This design was run with modified .lib files in place of the original ASAP7 PDK's. Gate delays, capacitances and power were changed (see the excerpt below), so these are not the results of the original ASAP7. The PDK's .lef, .gds and wire RC files are unchanged.

[src/rtl/l2_norm_vec.sv]
// Streaming L2-norm engine: accumulates squared samples per vector, then extracts the
// floor square root with a restoring one-bit-per-cycle unit and holds it on a valid/ready output.
module l2_norm_vec #(
    parameter  int DATA_W  = 8,
    parameter  int VEC_LEN = 16,
    parameter  int SIGNED  = 0,
    localparam int ACC_W   = 2*DATA_W + $clog2(VEC_LEN),
    localparam int ROOT_W  = (ACC_W + 1) / 2,
    localparam int CNT_W   = $clog2(VEC_LEN + 1)
) (
    input  logic              i_clk,
    input  logic              i_reset,
    input  logic [DATA_W-1:0] i_in_data,
    input  logic              i_in_valid,
    input  logic              i_in_last,
    output logic              o_in_ready,
    output logic [ROOT_W-1:0] o_out_norm,
    output logic [CNT_W-1:0]  o_out_count,
    output logic              o_out_valid,
    input  logic              i_out_ready
);

    localparam int RAD_W = 2*ROOT_W;
    localparam int REM_W = ROOT_W + 1;
    localparam int IT_W  = $clog2(ROOT_W + 1);

    typedef enum logic [1:0] {S_IDLE, S_ACCUM, S_SQRT, S_HOLD} state_t;

    state_t            r_state;
    logic [ACC_W-1:0]  r_acc;
    logic [CNT_W-1:0]  r_cnt;
    logic [RAD_W-1:0]  r_rad;
    logic [REM_W-1:0]  r_rem;
    logic [ROOT_W-1:0] r_root;
    logic [IT_W-1:0]   r_iter;

    logic signed [DATA_W:0]  w_ext;
    logic [2*DATA_W-1:0]     w_sq;
    logic [ACC_W-1:0]        w_acc_sum;
    logic [CNT_W-1:0]        w_cnt_inc;
    logic                    w_close;
    logic [REM_W+1:0]        w_rem_shift;
    logic [REM_W+1:0]        w_trial;
    logic                    w_fits;
    logic [REM_W-1:0]        w_rem_next;
    logic [ROOT_W-1:0]       w_root_next;

    generate
        if (SIGNED != 0) begin : g_signed
            assign w_ext = {i_in_data[DATA_W-1], i_in_data};
        end else begin : g_unsigned
            assign w_ext = {1'b0, i_in_data};
        end
    endgenerate

    // The true square is non-negative and below 2^(2*DATA_W), so the low product bits are exact.
    assign w_sq      = (2*DATA_W)'(w_ext) * (2*DATA_W)'(w_ext);
    assign w_acc_sum = r_acc + ACC_W'(w_sq);
    assign w_cnt_inc = r_cnt + CNT_W'(1);
    assign w_close   = i_in_last || (w_cnt_inc == CNT_W'(VEC_LEN));

    // One restoring step: bring down two radicand bits, try subtracting (4*root + 1).
    assign w_rem_shift = {r_rem, r_rad[RAD_W-1 -: 2]};
    assign w_trial     = {1'b0, r_root, 2'b01};
    assign w_fits      = (w_rem_shift >= w_trial);
    assign w_rem_next  = w_fits ? REM_W'(w_rem_shift - w_trial) : REM_W'(w_rem_shift);
    assign w_root_next = ROOT_W'({r_root, w_fits});

    always_ff @(posedge i_clk or posedge i_reset) begin
        if (i_reset) begin
            r_state     <= S_IDLE;
            r_acc       <= '0;
            r_cnt       <= '0;
            r_rad       <= '0;
            r_rem       <= '0;
            r_root      <= '0;
            r_iter      <= '0;
            o_in_ready  <= 1'b0;
            o_out_valid <= 1'b0;
            o_out_norm  <= '0;
            o_out_count <= '0;
        end else begin
            case (r_state)
                S_IDLE: begin
                    r_state    <= S_ACCUM;
                    o_in_ready <= 1'b1;
                end
                S_ACCUM: begin
                    if (i_in_valid && o_in_ready) begin
                        r_acc <= w_acc_sum;
                        r_cnt <= w_cnt_inc;
                        if (w_close) begin
                            r_state    <= S_SQRT;
                            o_in_ready <= 1'b0;
                            r_rad      <= RAD_W'(w_acc_sum);
                            r_rem      <= '0;
                            r_root     <= '0;
                            r_iter     <= '0;
                        end
                    end
                end
                S_SQRT: begin
                    r_rad  <= r_rad << 2;
                    r_rem  <= w_rem_next;
                    r_root <= w_root_next;
                    r_iter <= r_iter + IT_W'(1);
                    if (r_iter == IT_W'(ROOT_W - 1)) begin
                        r_state     <= S_HOLD;
                        o_out_norm  <= w_root_next;
                        o_out_count <= r_cnt;
                        o_out_valid <= 1'b1;
                    end
                end
                S_HOLD: begin
                    if (i_out_ready) begin
                        r_state     <= S_ACCUM;
                        o_out_valid <= 1'b0;
                        o_in_ready  <= 1'b1;
                        r_acc       <= '0;
                        r_cnt       <= '0;
                    end
                end
                default: r_state <= S_IDLE;
            endcase
        end
    end

endmodule

[config.mk]
export PLATFORM = asap7
export DESIGN_NAME = l2_norm_vec
export DESIGN_NICKNAME = d
export VERILOG_FILES = /design/src/rtl/l2_norm_vec.sv
export SDC_FILE = /design/constraint.sdc
export NUM_CORES = 1
export LEC_CHECK = 0
export BUFFER_PORTS_ARGS = -buffer_cell BUFx2_ASAP7_75t_R
export CELL_PAD_IN_SITES_DETAIL_PLACEMENT = 1
export CELL_PAD_IN_SITES_GLOBAL_PLACEMENT = 1
export CORE_ASPECT_RATIO = 0.6
export CORE_MARGIN = 3
export CORE_UTILIZATION = 39
export CORNER = TC
export CTS_CLUSTER_DIAMETER = 40
export DETAILED_ROUTE_END_ITERATION = 6
export PLACE_DENSITY = 0.73
export SLEW_MARGIN = 10
export SYNTH_ARGS = -nofsm -noshare
export SYNTH_HDL_FRONTEND = slang
export SYNTH_SLANG_ARGS = --single-unit
export TC_NLDM_LIB_FILES = /design/modified/asap7sc7p5t_AO_RVT_TT_nldm_211120.lib /design/modified/asap7sc7p5t_INVBUF_RVT_TT_nldm_220122.lib /design/modified/asap7sc7p5t_OA_RVT_TT_nldm_211120.lib /design/modified/asap7sc7p5t_SIMPLE_RVT_TT_nldm_211120.lib /design/modified/asap7sc7p5t_SEQ_RVT_TT_nldm_220123.lib
[constraint.sdc]
# times in ps, capacitances in fF
create_clock -name i_clk -period 2730 [get_ports i_clk]
set_input_delay 546 -clock i_clk [delete_from_list [all_inputs] [get_ports i_clk]]
set_output_delay 546 -clock i_clk [all_outputs]
set_load 0.5 [all_outputs]
[asap7_excerpts/config.mk]
# Some lines of asap7/config.mk
# The design's config.mk overrides what is set with ?=.
export DONT_USE_CELLS          = *x1p*_ASAP7* *xp*_ASAP7*
export DONT_USE_CELLS          += SDF* ICG*
export PLACE_DENSITY ?= 0.60
export MIN_ROUTING_LAYER       ?= M2
export MIN_CLK_ROUTING_LAYER   ?= M4
export MAX_ROUTING_LAYER       ?= M7
[asap7_excerpts/tech.lef]
# Some lines of asap7/lef/asap7_tech_1x_201209.lef
LAYER M1
  TYPE ROUTING ;
  DIRECTION VERTICAL ;
  PITCH 0.036 ;
  WIDTH 0.018 ;
END M1
LAYER M2
  TYPE ROUTING ;
  DIRECTION HORIZONTAL ;
  WIDTH 0.018 ;
  PITCH 0.045 0.036 ;
END M2
LAYER M3
  TYPE ROUTING ;
  DIRECTION VERTICAL ;
  PITCH 0.036 ;
  WIDTH 0.018 ;
END M3
LAYER M4
  TYPE ROUTING ;
  DIRECTION HORIZONTAL ;
  PITCH 0.048 ;
  WIDTH 0.024 ;
END M4
LAYER M5
  TYPE ROUTING ;
  DIRECTION VERTICAL ;
  PITCH 0.048 ;
  WIDTH 0.024 ;
END M5
LAYER M6
  TYPE ROUTING ;
  DIRECTION HORIZONTAL ;
  PITCH 0.064 ;
  WIDTH 0.032 ;
END M6
LAYER M7
  TYPE ROUTING ;
  DIRECTION VERTICAL ;
  PITCH 0.064 ;
  WIDTH 0.032 ;
  TYPE ROUTING ;
  DIRECTION VERTICAL ;
END M7
# Some lines of asap7/lef/asap7sc7p5t_28_R_1x_220121a.lef
SITE asap7sc7p5t
  CLASS CORE ;
  SIZE 0.054 BY 0.270 ;
END asap7sc7p5t
[asap7_excerpts/setRC.tcl]
# Some lines of asap7/setRC.tcl
# Resistance in kohm and capacitance in fF, per um of wire. Final timing uses extracted values instead.
set_layer_rc -layer M2 -resistance 4.62311E-02 -capacitance 1.84542E-01
set_layer_rc -layer M3 -resistance 3.63251E-02 -capacitance 1.53955E-01
set_layer_rc -layer M4 -resistance 2.03083E-02 -capacitance 1.89434E-01
set_layer_rc -layer M5 -resistance 1.93005E-02 -capacitance 1.71593E-01
set_layer_rc -layer M6 -resistance 1.18619E-02 -capacitance 1.76146E-01
set_layer_rc -layer M7 -resistance 1.25311E-02 -capacitance 1.47030E-01
set_wire_rc -signal -resistance 3.23151E-02 -capacitance 1.73323E-01
set_wire_rc -clock -resistance 5.13971E-02 -capacitance 1.44549E-01
[asap7_excerpts/modified/cells.lib]
/* modified .lib (not the original values) */
/* Excerpt of the modified library that the flow read. It holds, for a selection of cell families,
   the type with the most instances after synthesis of the first run. It also covers part of the
   worst setup path after layout of the first run. Some of that path's arcs have their delay table,
   with only the index points near the path's slews and loads. Of an arc's conditions, only those
   that set its delay on the path are kept. Further tables are examples, with their first few index
   points only. Units and nominal conditions, the same in each file, are given once. Everything else
   is left out. */
/* /design/modified/asap7sc7p5t_AO_RVT_TT_nldm_211120.lib (modified) */
library (asap7sc7p5t_AO_RVT_TT_nldm_211120) {
  delay_model : table_lookup;
  capacitive_load_unit (1,ff);
  leakage_power_unit : "1pW";
  time_unit : "1ps";
  voltage_unit : "1V";
  nom_voltage : 0.7;
  lu_table_template (delay_template_7x7_x1) {
    variable_1 : input_net_transition;
    variable_2 : total_output_net_capacitance;
  }
  cell (AO21x1_ASAP7_75t_R) {
    area : 0.08748;
    leakage_power () {
      value : 209.906;
    }
    pin (Y) {
      direction : output;
      function : "(A1 * A2) + (B)";
    }
    pin (A1) {
      direction : input;
      capacitance : 0.722832;
    }
    pin (A2) {
      direction : input;
      capacitance : 0.741026;
    }
    pin (B) {
      direction : input;
      capacitance : 0.741958;
    }
  }
  cell (AO221x1_ASAP7_75t_R) {
    area : 0.1458;
    pin (Y) {
      direction : output;
      function : "(A1 * A2) + (B1 * B2) + (C)";
      timing () {
        related_pin : "B2";
        timing_sense : positive_unate;
        timing_type : combinational;
        when : "(A1 * !A2 * B1 * !C)";
        cell_fall (delay_template_7x7_x1) {
          index_1 ("20, 40, 80");
          index_2 ("1.44, 2.88, 5.76");
          values ( \
            "29.2001, 34.1397, 42.6986", \
            "34.0834, 39.0159, 47.572", \
            "41.4548, 46.5012, 55.252" \
          );
        }
      }
    }
    pin (A1) {
      direction : input;
      capacitance : 0.613483;
    }
    pin (A2) {
      direction : input;
      capacitance : 0.568888;
    }
    pin (B1) {
      direction : input;
      capacitance : 0.673187;
    }
    pin (B2) {
      direction : input;
      capacitance : 0.63044;
    }
    pin (C) {
      direction : input;
      capacitance : 0.626155;
    }
  }
}
/* /design/modified/asap7sc7p5t_INVBUF_RVT_TT_nldm_220122.lib (modified) */
library (asap7sc7p5t_INVBUF_RVT_TT_nldm_211120) {
  lu_table_template (delay_template_7x7_x1) {
    variable_1 : input_net_transition;
    variable_2 : total_output_net_capacitance;
  }
  cell (BUFx2_ASAP7_75t_R) {
    area : 0.0729;
    leakage_power () {
      value : 255.117;
    }
    pin (Y) {
      direction : output;
      function : "A";
      timing () {
        related_pin : "A";
        timing_sense : positive_unate;
        timing_type : combinational;
        cell_fall (delay_template_7x7_x1) {
          index_1 ("5, 10, 20");
          index_2 ("11.52, 23.04");
          values ( \
            "45.2088, 68.5642", \
            "47.3268, 70.725", \
            "51.8273, 75.2139" \
          );
        }
      }
    }
    pin (A) {
      direction : input;
      capacitance : 0.699905;
    }
  }
  cell (INVx1_ASAP7_75t_R) {
    area : 0.04374;
    leakage_power () {
      value : 98.2249;
    }
    pin (Y) {
      direction : output;
      function : "!A";
      timing () {
        related_pin : "A";
        timing_sense : negative_unate;
        timing_type : combinational;
        cell_fall (delay_template_7x7_x1) {
          index_1 ("40, 80, 160");
          index_2 ("1.44, 2.88, 5.76");
          values ( \
            "15.5057, 21.3874, 30.4926", \
            "20.6346, 28.881, 41.014", \
            "27.1778, 38.598, 55.4436" \
          );
        }
      }
    }
    pin (A) {
      direction : input;
      capacitance : 0.632327;
    }
  }
}
/* /design/modified/asap7sc7p5t_OA_RVT_TT_nldm_211120.lib (modified) */
library (asap7sc7p5t_OA_RVT_TT_nldm_211120) {
  lu_table_template (delay_template_7x7_x1) {
    variable_1 : input_net_transition;
    variable_2 : total_output_net_capacitance;
  }
  cell (OA21x2_ASAP7_75t_R) {
    area : 0.10206;
    leakage_power () {
      value : 282.737;
    }
    pin (Y) {
      direction : output;
      function : "(A1 * B) + (A2 * B)";
      timing () {
        related_pin : "B";
        timing_sense : positive_unate;
        timing_type : combinational;
        when : "(A1 * !A2)";
        cell_fall (delay_template_7x7_x1) {
          index_1 ("20, 40");
          index_2 ("1.44, 2.88, 5.76");
          values ( \
            "19.8537, 22.5102, 27.114", \
            "25.2711, 28.0287, 32.714" \
          );
        }
      }
    }
    pin (A1) {
      direction : input;
      capacitance : 0.771011;
    }
    pin (A2) {
      direction : input;
      capacitance : 0.812998;
    }
    pin (B) {
      direction : input;
      capacitance : 0.795989;
    }
  }
}
/* /design/modified/asap7sc7p5t_SIMPLE_RVT_TT_nldm_211120.lib (modified) */
library (asap7sc7p5t_SIMPLE_RVT_TT_nldm_211120) {
  lu_table_template (delay_template_7x7_x1) {
    variable_1 : input_net_transition;
    variable_2 : total_output_net_capacitance;
  }
  power_lut_template (power_template_7x7_x1) {
    variable_1 : input_transition_time;
    variable_2 : total_output_net_capacitance;
  }
  cell (AND2x2_ASAP7_75t_R) {
    area : 0.08748;
    leakage_power () {
      value : 152.782;
    }
    pin (Y) {
      direction : output;
      function : "(A * B)";
      timing () {
        related_pin : "A";
        timing_sense : positive_unate;
        timing_type : combinational;
        cell_rise (delay_template_7x7_x1) {
          index_1 ("5, 10, 20");
          index_2 ("1.44, 2.88, 5.76");
          values ( \
            "15.1086, 17.8946, 22.7351", \
            "16.0504, 18.828, 23.6871", \
            "17.8454, 20.6182, 25.4649" \
          );
        }
      }
    }
    pin (A) {
      direction : input;
      capacitance : 0.579991;
    }
    pin (B) {
      direction : input;
      capacitance : 0.631586;
    }
  }
  cell (FAx1_ASAP7_75t_R) {
    area : 0.20412;
    leakage_power () {
      value : 405.281;
    }
    pin (CON) {
      direction : output;
      function : "(!A * !B) + (!A * !CI) + (!B * !CI)";
      internal_power () {
        related_pin : "CI";
        when : "(!A * B)";
        rise_power (power_template_7x7_x1) {
          index_1 ("5, 10, 20");
          index_2 ("0.72, 1.44");
          values ( \
            "0.353907, 0.355281", \
            "0.351404, 0.352614", \
            "0.343765, 0.347434" \
          );
        }
      }
    }
    pin (SN) {
      direction : output;
      function : "(A * B * !CI) + (A * !B * CI) + (!A * B * CI) + (!A * !B * !CI)";
    }
    pin (A) {
      direction : input;
      capacitance : 2.39332;
    }
    pin (B) {
      direction : input;
      capacitance : 2.61569;
    }
    pin (CI) {
      direction : input;
      capacitance : 1.95774;
    }
  }
  cell (MAJx2_ASAP7_75t_R) {
    area : 0.13122;
    pin (Y) {
      direction : output;
      function : "(A * B) + (A * C) + (B * C)";
      timing () {
        related_pin : "C";
        timing_sense : positive_unate;
        timing_type : combinational;
        when : "(!A * B)";
        cell_fall (delay_template_7x7_x1) {
          index_1 ("20, 40");
          index_2 ("1.44, 2.88");
          values ( \
            "41.0879, 45.7115", \
            "47.8683, 52.4772" \
          );
        }
      }
    }
    pin (A) {
      direction : input;
      capacitance : 0.78288;
    }
    pin (B) {
      direction : input;
      capacitance : 1.4773;
    }
    pin (C) {
      direction : input;
      capacitance : 1.2563;
    }
  }
  cell (NAND2x1_ASAP7_75t_R) {
    area : 0.08748;
    leakage_power () {
      value : 115.869;
    }
    pin (Y) {
      direction : output;
      function : "(!A) + (!B)";
      timing () {
        related_pin : "A";
        timing_sense : negative_unate;
        timing_type : combinational;
        cell_rise (delay_template_7x7_x1) {
          index_1 ("80, 160");
          index_2 ("1.44, 2.88, 5.76");
          values ( \
            "41.817, 52.7425, 70.0163", \
            "57.7834, 72.6827, 96.586" \
          );
        }
      }
    }
    pin (A) {
      direction : input;
      capacitance : 1.109;
    }
    pin (B) {
      direction : input;
      capacitance : 1.10917;
    }
  }
  cell (NOR2x1_ASAP7_75t_R) {
    area : 0.08748;
    leakage_power () {
      value : 76.3184;
    }
    pin (Y) {
      direction : output;
      function : "(!A * !B)";
      timing () {
        related_pin : "A";
        timing_sense : negative_unate;
        timing_type : combinational;
        cell_rise (delay_template_7x7_x1) {
          index_1 ("5, 10, 20");
          index_2 ("0.72, 1.44, 2.88");
          values ( \
            "8.26157, 10.759, 15.6791", \
            "9.60001, 12.1172, 17.0628", \
            "11.7251, 14.526, 19.4982" \
          );
        }
      }
    }
    pin (A) {
      direction : input;
      capacitance : 1.1015;
    }
    pin (B) {
      direction : input;
      capacitance : 1.1189;
    }
  }
  cell (OR3x1_ASAP7_75t_R) {
    area : 0.08748;
    leakage_power () {
      value : 137.313;
    }
    pin (Y) {
      direction : output;
      function : "(A) + (B) + (C)";
      timing () {
        related_pin : "B";
        timing_sense : positive_unate;
        timing_type : combinational;
        cell_fall (delay_template_7x7_x1) {
          index_1 ("10, 20");
          index_2 ("0.72, 1.44, 2.88");
          values ( \
            "35.999, 40.5168, 47.9984", \
            "39.0173, 43.537, 51.0144" \
          );
        }
      }
    }
    pin (A) {
      direction : input;
      capacitance : 0.774877;
    }
    pin (B) {
      direction : input;
      capacitance : 0.724511;
    }
    pin (C) {
      direction : input;
      capacitance : 0.724886;
    }
  }
  cell (TIEHIx1_ASAP7_75t_R) {
    area : 0.04374;
    leakage_power () {
      value : 0.850528;
    }
    pin (H) {
      direction : output;
      function : "1";
    }
  }
  cell (XNOR2x2_ASAP7_75t_R) {
    area : 0.16038;
    leakage_power () {
      value : 338.248;
    }
    pin (Y) {
      direction : output;
      function : "(A * B) + (!A * !B)";
      timing () {
        related_pin : "A";
        timing_sense : positive_unate;
        timing_type : combinational;
        when : "B";
        cell_fall (delay_template_7x7_x1) {
          index_1 ("20, 40, 80");
          index_2 ("1.44, 2.88, 5.76");
          values ( \
            "28.8895, 32.3323, 37.9299", \
            "33.4442, 36.8371, 42.443", \
            "40.6598, 44.267, 50.0049" \
          );
        }
      }
      internal_power () {
        related_pin : "B";
        when : "!A";
        rise_power (power_template_7x7_x1) {
          index_1 ("5, 10");
          index_2 ("1.44, 2.88, 5.76");
          values ( \
            "0.989176, 1.00501, 1.02057", \
            "0.981179, 0.996355, 1.01134" \
          );
        }
      }
    }
    pin (A) {
      direction : input;
      capacitance : 1.27418;
    }
    pin (B) {
      direction : input;
      capacitance : 1.23186;
    }
  }
}
/* /design/modified/asap7sc7p5t_SEQ_RVT_TT_nldm_220123.lib (modified) */
library (asap7sc7p5t_SEQ_RVT_TT_nldm_220123) {
  lu_table_template (delay_template_7x7) {
    variable_1 : input_net_transition;
    variable_2 : total_output_net_capacitance;
  }
  power_lut_template (passive_power_template_7x1) {
    variable_1 : input_transition_time;
  }
  cell (DFFASRHQNx1_ASAP7_75t_R) {
    area : 0.37908;
    leakage_power () {
      value : 490.543;
    }
    pin (QN) {
      direction : output;
      function : "IQN";
      timing () {
        related_pin : "CLK";
        timing_sense : non_unate;
        timing_type : rising_edge;
        cell_rise (delay_template_7x7) {
          index_1 ("5, 10, 20");
          index_2 ("0.72, 1.44");
          values ( \
            "51.7989, 57.0373", \
            "53.5408, 58.7776", \
            "56.9298, 62.184" \
          );
        }
      }
    }
    pin (CLK) {
      direction : input;
      capacitance : 0.444383;
      internal_power () {
        when : "(!D * !RESETN * !SETN * !QN)";
        rise_power (passive_power_template_7x1) {
          index_1 ("5, 10, 20");
          values ( \
            "0.293715, 0.290519, 0.285151" \
          );
        }
      }
    }
    pin (D) {
      direction : input;
      capacitance : 0.539212;
    }
    pin (RESETN) {
      direction : input;
      capacitance : 0.710198;
    }
    pin (SETN) {
      direction : input;
      capacitance : 1.03627;
    }
    ff (IQN,IQNN) {
      clear : "!SETN";
      clocked_on : "CLK";
      next_state : "!D";
      preset : "!RESETN";
    }
  }
}
The following results are with the modified .lib, not the original.
# After elaboration in Yosys (flattened, before gate mapping)
# Index checks and enable logic that the tools add are counted.
# W data, S select, Z words.
# word_totals
regBits	89
input_bits	13
out_inout_bits	17
elab_cells	70
# op_classes
addsub	4
n_mul	1
n_lt_le_gt_ge	1
n_eq_ne	9
muxes	31
n_reduce_logical	13
# op_table
operator	n
$mux W20	4
$pmux W20 S2	2
$mux W11	3
$pmux W11 S2	1
$add A20 B16 Y20	1
$mux W10	2
$pmux W10 S2	1
$mul A8 B8 Y16	1
$ge A13 B12 Y1	1
$sub A11 B11 Y11	1
$mux W5	2
$pmux W5 S2	1
$reduce_and A3 Y1	3
$mux W2	4
$mux W4	2
$ne A2 B2 Y1 const B	4
$pmux W2 S4	1
$pmux W4 S2	1
$reduce_and A4 Y1	2
$reduce_bool A2 Y1	3
$add A5 B1 Y5 const B	1
$eq A5 B5 Y1 const B	1
$mux W1	5
$add A4 B1 Y4 const B	1
other kinds (10)	11

# Longest topological paths before layout
# Gate-level depths: netlist of the first run.
# depth
ltp_word	6
ltp_mapped	20
mapped_depth_nobuf	19

# Least setup slack after synthesis of the first run
# OpenSTA, ideal clock, no wires.
# synth_path
path_type	input to register
start	input port i_in_data[0]
end	register r_acc[18]
setup_ps	26.4
t_arrival_ps	1343.0
required_time_ps	2703.6
path_slack_ps	1360.6
stages	18
path_buffers	2
path_cell_list	BUFx2 BUFx2 AND2x2 FAx1 INVx1 FAx1 XNOR2x2 FAx1 FAx1 MAJx2 MAJx2 OR3x1 AO211x2 AO21x1 AO211x2 AO22x1 XNOR2x2 OAI22x1
# synth_via
elab_chain_len	4
# synth_rtl
element	line_no	text
start, declared	13	input logic [DATA_W-1:0] i_in_data,
$mul A8 B8 Y16	57	assign w_sq = (2*DATA_W)'(w_ext) * (2*DATA_W)'(w_ext);
$add A20 B16 Y20	58	assign w_acc_sum = r_acc + ACC_W'(w_sq);
$mux W20	89	if (i_in_valid && o_in_ready) begin
$pmux W20 S2	83	case (r_state)
end signal, assigned	90	r_acc <= w_acc_sum;
end, declared	30	logic [ACC_W-1:0] r_acc;
# Every way passes these cells. The select of a mux whose other input is x is not followed.
# A chain may end at the register's enable or synchronous reset.

# Worst setup path in the final report of the first run
# layout_path
start	input port i_in_data[0]
end	register r_acc[17]
# The elaborated chain is that of the path after synthesis.

# Cells and area after synthesis of the first run, for the excerpt's cell types
# synth_cell_usage
cell_type	n	total_area_um2
INVx1	114	4.986
DFFASRHQNx1	89	33.738
XNOR2x2	58	9.302
AO21x1	53	4.636
AND2x2	41	3.587
BUFx2	38	2.770
OA21x2	37	3.776
OR3x1	35	3.062
NAND2x1	34	2.974
FAx1	26	5.307
MAJx2	25	3.280
NOR2x1	12	1.050
AO221x1	6	0.875
TIEHIx1	1	0.044
types not in the excerpt (28)	190	23.751
total	759	103.139

# Cell delays on the worst setup path of the routed design of the first run
# Loads are pin plus wire capacitance. Wire resistance can move a delay away from a plain table lookup.
# layout_path_start
path_type	input to register
port_arrival_ps	546.0
# layout_path_arcs
cell_type	arc	edge_in_out	wire_delay_in_ps	in_slew_ps	load_fF	cell_delay_ps	out_arrival_ps
BUFx2	A to Y	fall to fall	0.1	0.2	19.00	56.7	602.8
NAND2x1	A to Y	fall to rise	4.5	91.6	3.71	60.8	668.1
INVx1	A to Y	rise to fall	0.3	68.8	1.56	19.8	688.2
MAJx2	B to Y	fall to fall	0.2	22.7	2.69	47.8	736.1
FAx1	B to SN	fall to fall	0.2	21.7	2.64	101.2	837.5
FAx1	B to CON	fall to rise	0.2	105.4	2.73	87.0	924.7
FAx1	B to SN	rise to fall	0.2	106.9	4.27	175.0	1099.8
OR2x2	A to Y	fall to fall	0.3	166.3	1.95	62.9	1162.9
MAJx2	C to Y	fall to fall	0.2	21.2	2.37	44.4	1207.6
OA21x2	B to Y	fall to fall	0.1	24.5	1.65	21.4	1229.1
OR3x1	B to Y	fall to fall	0.1	10.8	0.85	37.0	1266.3
AO21x1	B to Y	fall to fall	0.1	16.0	5.12	32.4	1298.7
AO221x1	B2 to Y	fall to fall	0.7	34.0	3.22	38.4	1337.8
XNOR2x2	A to Y	fall to fall	0.2	24.6	1.42	29.9	1367.9
OAI22x1	B1 to Y	fall to rise	0.1	11.1	0.62	11.9	1379.9
# layout_capture
t_arrival_ps	1379.9
required_time_ps	2795.0
path_slack_ps	1415.1

The following results are with the modified .lib, not the original.
==> impl_metrics.yaml, run 1 <==
setup_path:
  cp_common_cell: "FAx1"
  crit_slowest_cell: "FAx1"
  path_cells: "BUFx2 > NAND2x1 > INVx1 > MAJx2 > FAx1 > FAx1 > FAx1 > OR2x2 > MAJx2 > OA21x2 > OR3x1 > AO21x1 > AO221x1 > XNOR2x2 > OAI22x1"
  crit_buf_inv: 2
  slowest_delay_ps: 175
  timing.rr.end: "r_acc[18]"
  required_ps: 2795
  critPathLaunchType: "input port"
  reg2reg_from: "r_acc[5]"
  crit_path_end_kind: "register"
  critPathKind: "in -> reg"
  reg2reg_slack_ps: 1900
  critical_path.top_delay_family: "adder cells"
  r2r.worst_path.cells: 16
  crit_fanout: 19
  cp.arrival_ps: 1380
route:
  drc: 0
  wl_mm: 2.13
  drt_iter0_drc: 193
  first_pass_iters: 4
  via_count: 7013
  ant_nets: 0
  viasPerCell: 7.44
  routedWlPerCell_um: 2.26
timing:
  clock_skew_ps: 5.60
  max_slew_margin_pct: 17.8
  period_minus_slack_ps: 1315
  setup_tns_ps: 0
  worst_pin_slew_ps: 263
  rsz0062_at_grt: "false"
  maxSlewViolCount: 0
  hold_violations: 0
  setup_viol: 0
  max_freq_mhz: 760
  layout_setup_ws_ps: 1415
  post-route-period-util_pct: 48.2
power:
  power_frac_comb_pct: 77.4
  pwr-share-clk_pct: 6.4
  swShare_pct: 37.8
  p_sw_mw: 0.169
  power.static_leakage_nw: 123
  seq_power_share_pct: 16.2
  peakVddDrop_mv: 1.51
  p_per_area_mw_per_mm2: 4060
  p_int_mw: 0.278
grt:
  grt_first_pass_wirelength_mm: 3.39
  grt_pass1_vias: 6393
  grt_util_all_layers_pct: 5.14
  grt_max_degree: 46
  overflow: 0
synth:
  seq_area_frac_synth_pct: 32.7
  syn_area_per_cell_um2: 0.136
  ys_async_sr_fraction_pct: 100
  synth_xor_area_share_pct: 11.5
  netlist_area_um2: 103
  synth_cell_types: 42
  ys_ff_latch: 89
  syn_inst: 759
  synthFlopType: "DFFASRHQNx1"
  synthSimpleGateAreaFrac_pct: 15.3
  synth_comb_area_leader: "compound AO/OA/AOI/OAI gates"
  synth-compound-area-share_pct: 23.8
  yosysWarnings: 1
  synth_fa_ha_area_share_pct: 8.33
clocking:
  clk_latency_ps: 89
  cts_tree: "done"
  clockBufferDepth: 2
  cts_setup_buffers: 0
  clock-sinks: 89
  holdBufCountCts: 0
  cts-buffers-inserted: 9
  clkTransAtPathRegs_ps: 31
  cts_root_buf: "BUFx4"
  h-tree-depth: 3
  ctsResizeCount: 0
worst_hold_path:
  min_path_cells: 1
  min-delay-start: "r_rad[7]"
  hold_end: "r_rad[7]"
  hp-class: "reg -> reg"
final_layout:
  nets: 889
  drive_gt1_share_pct: 32.2
  num-fill-cells: 1612
  finalInstanceArea_um2: 110
  mostFrequentLayoutCells: "INVx1 (114), DFFASRHQNx1 (89), TIEHIx1 (89)"
  syn_to_final_growth_pct: 6.83
  diodes: 0
  final_core_util_pct: 43.3
  fin_cells: 943
  regArea_um2: 33.7
  mostFrequentLayoutCell: "INVx1"
  multi_input_area_um2: 60.8
die:
  core_area_um2: 255
  rows: 45
  dieArea_um2: 502
  start_util_pct: 40.5
  die_h_um: 18.6
  die_w_um: 27.0
  io_pins: 30
place:
  hpwl_mm: 1.63
  dp_slack_ps: 1319
  io_buffer_count: 29
  gp_congestion: 0.547
  placed_area_um2: 109
  place_inst: 929
job:
  cap_violations: 0
outcome:
  outcome: "finished, final reports clean"
==> registers in the layout, summed over array words and instances (netlist names) <==
signal / count
o_in_ready: 1
r_acc: 20
o_out_valid: 1
r_state: 2
r_rem: 11
o_out_count: 5
r_rad: 20
r_root: 10
o_out_norm: 10
r_iter: 4
r_cnt: 5
==> cells by family after synthesis <==
group,Yosys count
AO/OA/AOI/OAI,209
AND/OR/NAND/NOR,176
buffers and inverters,159
flip-flops,89
XOR/XNOR,74
adder cells (fa/ha/maj),51
other,1
==> Yosys cell counts (2+ instances only) <==
| cell type | count | area, um2 |
|---|---|---|
| XOR2x2 | 16 | 2.57 |
| FAx1 | 26 | 5.31 |
| AND4x1 | 5 | 0.510 |
| AO32x1 | 19 | 2.22 |
| NAND2x1 | 34 | 2.97 |
| BUFx2 | 38 | 2.77 |
| OA31x2 | 2 | 0.437 |
| OAI22x1 | 19 | 2.77 |
| OR3x1 | 35 | 3.06 |
| AND2x2 | 41 | 3.59 |
| AO211x2 | 3 | 0.700 |
| AOI22x1 | 4 | 0.583 |
| AND3x1 | 22 | 1.92 |
| BUFx3 | 3 | 0.262 |
| OAI21x1 | 17 | 1.98 |
| INVx1 | 114 | 4.99 |
| OR4x1 | 11 | 1.12 |
| MAJx2 | 25 | 3.28 |
| AO221x1 | 6 | 0.875 |
| AO32x2 | 8 | 1.05 |
| AO22x1 | 5 | 0.656 |
| AOI211x1 | 2 | 0.350 |
| DFFASRHQNx1 | 89 | 33.7 |
| AO31x2 | 4 | 0.933 |
| OA211x2 | 14 | 1.63 |
| OA21x2 | 37 | 3.78 |
| NOR2x1 | 12 | 1.05 |
| OR2x2 | 12 | 1.05 |
| AOI21x1 | 14 | 1.63 |
| XNOR2x2 | 58 | 9.30 |
| AO21x1 | 53 | 4.64 |
==> power by group through the flow <==
| stage | clock network [mW] | registers [mW] | logic [mW] |
|---|---|---|---|
| 2_1_floorplan | 0 | 0.0688 | 0.342 |
| 3_3_place_gp | 0 | 0.0736 | 0.345 |
| 3_5_place_dp | 0 | 0.0738 | 0.346 |
| 4_1_cts | 0.0289 | 0.0725 | 0.347 |
| 5_1_grt | 0.0301 | 0.0737 | 0.358 |
| 6_report | 0.0285 | 0.0725 | 0.346 |
==> through the flow <==
| step | hold slack [ps] | power, mW |
|---|---|---|
| 2_1_floorplan | 56.3 | 0.411 |
| 3_3_place_gp | 57.8 | 0.418 |
| 3_5_place_dp | 58.4 | 0.420 |
| 4_1_cts | 56.6 | 0.448 |
| 5_1_grt | 57.7 | 0.462 |
| 6_report | 56.5 | 0.447 |
==> per-layer routing <==
metal / routed length (um) / global-route usage [%]
M7: 0 / 0
M6: 0 / 0
M5: 36 / 0.944
M4: 143 / 1.39
M3: 929 / 8.68
M2: 1020 / 14.0
==> layout make-up <==
cell class | instances | area share, %
multi-input cells | 510 | 55.2
flip-flops and latches | 89 | 30.6
inverters | 116 | 4.67
tie cells | 89 | 3.53
repair buffers | 35 | 2.40
well taps | 90 | 2.38
clock buffers | 11 | 1.05
clock inverters | 3 | 0.185
==> worst max path at each step <==
stage            startpoint   endpoint  slack [ps]  cells past startpoint
2_1_floorplan  i_in_data[0]  r_acc[18]        1361                     18
3_3_place_gp   i_in_data[0]  r_acc[19]        1327                     15
3_5_place_dp   i_in_data[0]  r_acc[19]        1319                     15
4_1_cts        i_in_data[0]  r_acc[17]        1416                     15
5_1_grt        i_in_data[0]  r_acc[18]        1384                     16
6_report       i_in_data[0]  r_acc[17]        1415                     15
Power figures use the tool's default switching activity.
==> run 2: changes to the inputs <==
--- a/config.mk
+++ b/config.mk
@@ -14,7 +14,7 @@
 export CORNER = TC
 export CTS_CLUSTER_DIAMETER = 40
 export DETAILED_ROUTE_END_ITERATION = 6
-export PLACE_DENSITY = 0.73
+export PLACE_DENSITY = 0.75
 export SLEW_MARGIN = 10
 export SYNTH_ARGS = -nofsm -noshare
 export SYNTH_HDL_FRONTEND = slang
==> constraint.sdc (replaced) <==
# times in ps, capacitances in fF
create_clock -name i_clk -period 1120 [get_ports i_clk]
set_input_delay 224 -clock i_clk [delete_from_list [all_inputs] [get_ports i_clk]]
set_output_delay 224 -clock i_clk [all_outputs]
set_load 0.5 [all_outputs]
The following results are with the modified .lib, not the original.
==> run 2 against run 1 <==
Net effect:
- sequential power rose by 150%
- register-to-register slack got worse by 1600 ps
- final area up 0.54%
- routed wire length increased by 2.7%
- worst setup slack worse by 1300 ps
- critical path depth up 2
- clock skew is 2.1 ps higher
- largest power group unchanged
- highest routed layer unchanged
==> impl_metrics.yaml, run 2 (synthesis gave the netlist of run 1 again) <==
outcome:
  outcome: "finished, final reports clean"
timing:
  setup_viol: 0
  period_minus_slack_ps: 984
  max_slew_margin_pct: 17.2
  rsz0062_at_grt: "false"
  clock_skew_ps: 7.67
  setup_tns_ps: 0
  hold_violations: 0
  worst_hold_slack_ps: 55.8
  worst_pin_slew_ps: 265
  max_freq_mhz: 1020
  post-route-period-util_pct: 87.8
  maxSlewViolCount: 0
clocking:
  clock-sinks: 89
  cts_root_buf: "BUFx4"
  clk_latency_ps: 90
  h-tree-depth: 3
  cts-buffers-inserted: 9
  clkTransAtPathRegs_ps: 36
  holdBufCountCts: 0
  ctsResizeCount: 0
  cts_tree: "done"
  clockBufferDepth: 2
  cts_setup_buffers: 0
final_layout:
  finalInstanceArea_um2: 111
  diodes: 0
  final_core_util_pct: 43.5
  reg_top3: "r_acc: 20 flops, r_rad: 20 flops, r_rem: 11 flops"
  drive_gt1_share_pct: 32.8
  mostFrequentLayoutCell: "INVx1"
  nets: 894
  syn_to_final_growth_pct: 7.41
  mostFrequentLayoutCells: "INVx1 (114), DFFASRHQNx1 (89), TIEHIx1 (89)"
route:
  wl_mm: 2.18
  routedWlPerCell_um: 2.30
  dr_wl_m3_um: 981
  drc: 0
  wl_m4_um: 205
  drt_iter0_drc: 218
  first_pass_iters: 5
  via_count: 7201
  m2_length_um: 971
  ant_nets: 0
  viasPerCell: 7.58
die:
  io_pins: 30
  die_h_um: 18.6
  die_w_um: 27.0
  dieArea_um2: 502
  rows: 45
  start_util_pct: 40.5
  core_area_um2: 255
power:
  power.static_leakage_nw: 124
  peakVddDrop_mv: 4.28
  p_per_area_mw_per_mm2: 9860
  p_int_mw: 0.676
  pwr-share-clk_pct: 6.6
  p_sw_mw: 0.416
  power_frac_comb_pct: 77.1
  swShare_pct: 38.1
  seq_power_share_pct: 16.4
  power_mw: 1.09
setup_path:
  crit_slowest_cell: "FAx1"
  cp.arrival_ps: 1047
  critPathKind: "in -> reg"
  path_cells: "BUFx2 > NAND2x1 > XNOR2x2 > XNOR2x2 > FAx1 > FAx1 > INVx1 > FAx1 > MAJx2 > MAJx2 > OR3x1 > AO211x2 > AO21x1 > AO211x2 > AO22x1 > XNOR2x2 > OAI22x1"
  crit_path_end_kind: "register"
  crit_fanout: 17
  slowest_delay_ps: 161
  critPathLaunchType: "input port"
  required_ps: 1183
grt:
  grt_first_pass_wirelength_mm: 3.49
  grt_max_degree: 53
  grt_util_all_layers_pct: 5.24
  use_m2_pct: 13.7
  grt_pass1_vias: 6569
  overflow: 0
  grt_use_m4_pct: 1.63
  m3_usage_pct: 9.47
  top_usage_layer: "M2"
worst_hold_path:
  hp-class: "reg -> reg"
place:
  io_buffer_count: 29
  hpwl_mm: 1.66
  gp_congestion: 0.540
  placed_area_um2: 109
job:
  cap_violations: 0
run 2: critical path: cells and delay by family:
kind	cells	cell delay (ps)
adders and majority gates	5	444
and+or+nand+nor	2	83
xor gates and xnor gates	3	110
buffers and inverters	2	76
AOI/OAI and AO/OA	5	103
run 2: path summary, 6_finish.rpt:
kind / startpoint / to / slack (ps) / cells past startpoint
min in group asynchronous: i_reset / o_out_count[0] / 164 / 2
max: i_in_data[5] / r_acc[18] / 136 / 17
min reg2reg: r_rad[6] / r_rad[6] / 56 / 1
max reg2reg: r_acc[5] / r_acc[18] / 281 / 15
max in group asynchronous: i_reset / r_root[7] / 786 / 3
min: r_rad[6] / r_rad[6] / 56 / 1
run 2: cell type report:
type	count	area (um2)
Tap cell	90	2.62
Clock inverter	6	0.481
Tie cell	89	3.89
Fill cell	1613	144
Inverter	116	5.15
Multi-Input combinational cell	510	60.8
Timing Repair Buffer	40	3.08
Sequential cell	89	33.7
Clock buffer	10	1.04
run 2: layer usage:
metal,part of all wire [%],up-vias
M2,44,4162
M5,1.1,0
M7,0,-
M1,-,2625
M6,0,0
M4,9.4,35
M3,45,379
run 2: power groups by stage:
stage / registers (mW) / clock network [mW] / logic [mW]
floorplan: 0.168 / 0 / 0.834
global placement: 0.182 / 0 / 0.837
detailed placement: 0.182 / 0 / 0.842
CTS: 0.179 / 0.0725 / 0.843
global route: 0.182 / 0.0754 / 0.869
finish: 0.179 / 0.0717 / 0.842
run 2: per-stage QoR:
step                instances  setup slack [ps]
finish                    950               136
global route              950               104
CTS                       950               139
detailed placement        934              46.8
global placement          934              62.0
floorplan                 847              72.6
==> run 3: changes to the inputs <==
--- a/config.mk
+++ b/config.mk
@@ -8,7 +8,6 @@
 export BUFFER_PORTS_ARGS = -buffer_cell BUFx2_ASAP7_75t_R
 export CELL_PAD_IN_SITES_DETAIL_PLACEMENT = 1
 export CELL_PAD_IN_SITES_GLOBAL_PLACEMENT = 1
-export CORE_ASPECT_RATIO = 0.6
 export CORE_MARGIN = 3
 export CORE_UTILIZATION = 39
 export CORNER = TC
The following results are with the modified .lib, not the original.
==> run 3 against run 2 <==
Net effect:
- combinational power about the same
- count of clock-buffer cells in the layout increased by 4
- via count shrank 3.4%
- die area down 1.3%
- utilization decreased by 0.21 points
- sequential share of layout area down 0.27 points
- sequential power barely moved
- critical endpoint is now r_acc[17]
- highest routed layer unchanged
==> impl_metrics.yaml, run 3 (synthesis gave the netlist of run 1 again) <==
route:
  first_pass_iters: 4
  routedWlPerCell_um: 2.10
  wl_mm: 2.06
  drt_iter0_drc: 166
  drc: 0
  ant_nets: 0
  viasPerCell: 7.10
  via_count: 6954
grt:
  grt_max_degree: 55
  grt_first_pass_wirelength_mm: 3.36
  grt_pass1_vias: 6545
  overflow: 0
  grt_util_all_layers_pct: 5.01
final_layout:
  nets: 895
  diodes: 0
  final_core_util_pct: 43.3
  reg_top3: "r_acc: 20 flops, r_rad: 20 flops, r_rem: 11 flops"
  syn_to_final_growth_pct: 8.35
  mostFrequentLayoutCell: "INVx1"
  drive_gt1_share_pct: 32.8
  num-fill-cells: 1643
  mostFrequentLayoutCells: "INVx1 (115), DFFASRHQNx1 (89), TIEHIx1 (89)"
  finalInstanceArea_um2: 112
worst_hold_path:
  min-delay-start: "r_rad[6]"
  hp-class: "reg -> reg"
clocking:
  clkTransAtPathRegs_ps: 31
  h-tree-depth: 3
  ctsResizeCount: 0
  clock-sinks: 89
  cts-buffers-inserted: 9
  cts_setup_buffers: 0
  cts_tree: "done"
  holdBufCountCts: 0
  clk_latency_ps: 86
  clockBufferDepth: 2
  cts_root_buf: "BUFx4"
power:
  pwr-share-clk_pct: 7.1
  p_per_area_mw_per_mm2: 9830
  p_sw_mw: 0.411
  seq_power_share_pct: 16.3
  power.static_leakage_nw: 125
  swShare_pct: 37.4
  power_frac_comb_pct: 76.6
  peakVddDrop_mv: 4.60
  p_int_mw: 0.687
timing:
  setup_viol: 0
  hold_violations: 0
  max_slew_margin_pct: 14.1
  rsz0062_at_grt: "false"
  post-route-period-util_pct: 86.6
  period_minus_slack_ps: 970
  max_freq_mhz: 1030
  maxSlewViolCount: 0
  worst_pin_slew_ps: 275
  worst_hold_slack_ps: 56.0
  clock_skew_ps: 5.84
  layout_setup_ws_ps: 150
  setup_tns_ps: 0
die:
  die_w_um: 22.3
  core_area_um2: 258
  start_util_pct: 40.0
  io_pins: 30
  die_h_um: 22.3
  dieArea_um2: 496
  rows: 59
setup_path:
  reg2reg_from: "r_acc[5]"
  critical_path.top_delay_family: "adder cells"
  crit_path_end_kind: "register"
  crit_slowest_cell: "FAx1"
  crit_buf_inv: 1
  path_cells: "BUFx2 > AND2x2 > XNOR2x2 > XNOR2x2 > FAx1 > FAx1 > FAx1 > OR2x2 > MAJx2 > OA21x2 > OR3x1 > AO21x1 > AO221x1 > XNOR2x2 > OAI22x1"
  slowest_delay_ps: 175
  startpoint: "i_in_data[5]"
  cp.arrival_ps: 1032
  critPathLaunchType: "input port"
  reg2reg_slack_ps: 288
  critPathKind: "in -> reg"
  crit_fanout: 17
  required_ps: 1182
job:
  cap_violations: 0
place:
  gp_congestion: 0.540
  hpwl_mm: 1.57
  dp_slack_ps: 57.2
  io_buffer_count: 29
  placed_area_um2: 110
outcome:
  outcome: "finished, final reports clean"
run 3: power by group through the flow:
| stage | logic (mW) | clock network [mW] | registers [mW] |
|---|---|---|---|
| global route | 0.870 | 0.0824 | 0.182 |
| CTS | 0.843 | 0.0791 | 0.179 |
| floorplan | 0.834 | 0 | 0.168 |
| finish | 0.841 | 0.0780 | 0.179 |
| global placement | 0.837 | 0 | 0.182 |
| detailed placement | 0.843 | 0 | 0.182 |
run 3: area by class of cell:
| cell class | count | area [um2] | area share [%] |
|---|---|---|---|
| clock buffers | 14 | 1.50 | 1.34 |
| clock inverters | 2 | 0.0875 | 0.0783 |
| inverters | 116 | 5.15 | 4.61 |
| multi-input cells | 510 | 60.8 | 54.4 |
| flip-flops and latches | 89 | 33.7 | 30.2 |
| well taps | 118 | 3.44 | 3.08 |
| tie cells | 89 | 3.89 | 3.48 |
| repair buffers | 41 | 3.16 | 2.83 |
run 3: final timing paths:
path                                   to  cells past startpoint
hold / removal                   r_rad[6]                      1
hold reg to reg                  r_rad[6]                      1
max in group asynchronous       r_acc[17]                      3
setup reg to reg                r_acc[18]                     16
setup / recovery                r_acc[17]                     15
min in group asynchronous  o_out_count[0]                      2
run 3: worst reg2reg max path: cells and delay by family (launching register included):
kind	cells	stage delay [ps]
compound gates	5	108
xor+xnor	2	86
fa+ha+maj	6	473
buf+inv	2	40
flops	1	71
simple gates	1	32
run 3: stage by stage:
| step | std cells | power (mW) |
|---|---|---|
| CTS | 979 | 1.10 |
| floorplan | 847 | 1.00 |
| global route | 979 | 1.13 |
| global placement | 963 | 1.02 |
| detailed placement | 963 | 1.02 |
| finish | 979 | 1.10 |
run 3: metal layers:
layer | global-route usage (%) | routed length, um | vias up
M1 | - | - | 2625
M2 | 11.9 | 892 | 4107
M3 | 10.2 | 1030 | 204
M4 | 1.12 | 105 | 18
M5 | 0.991 | 27 | 0
M6 | 0 | 0 | 0
M7 | 0 | 0 | -
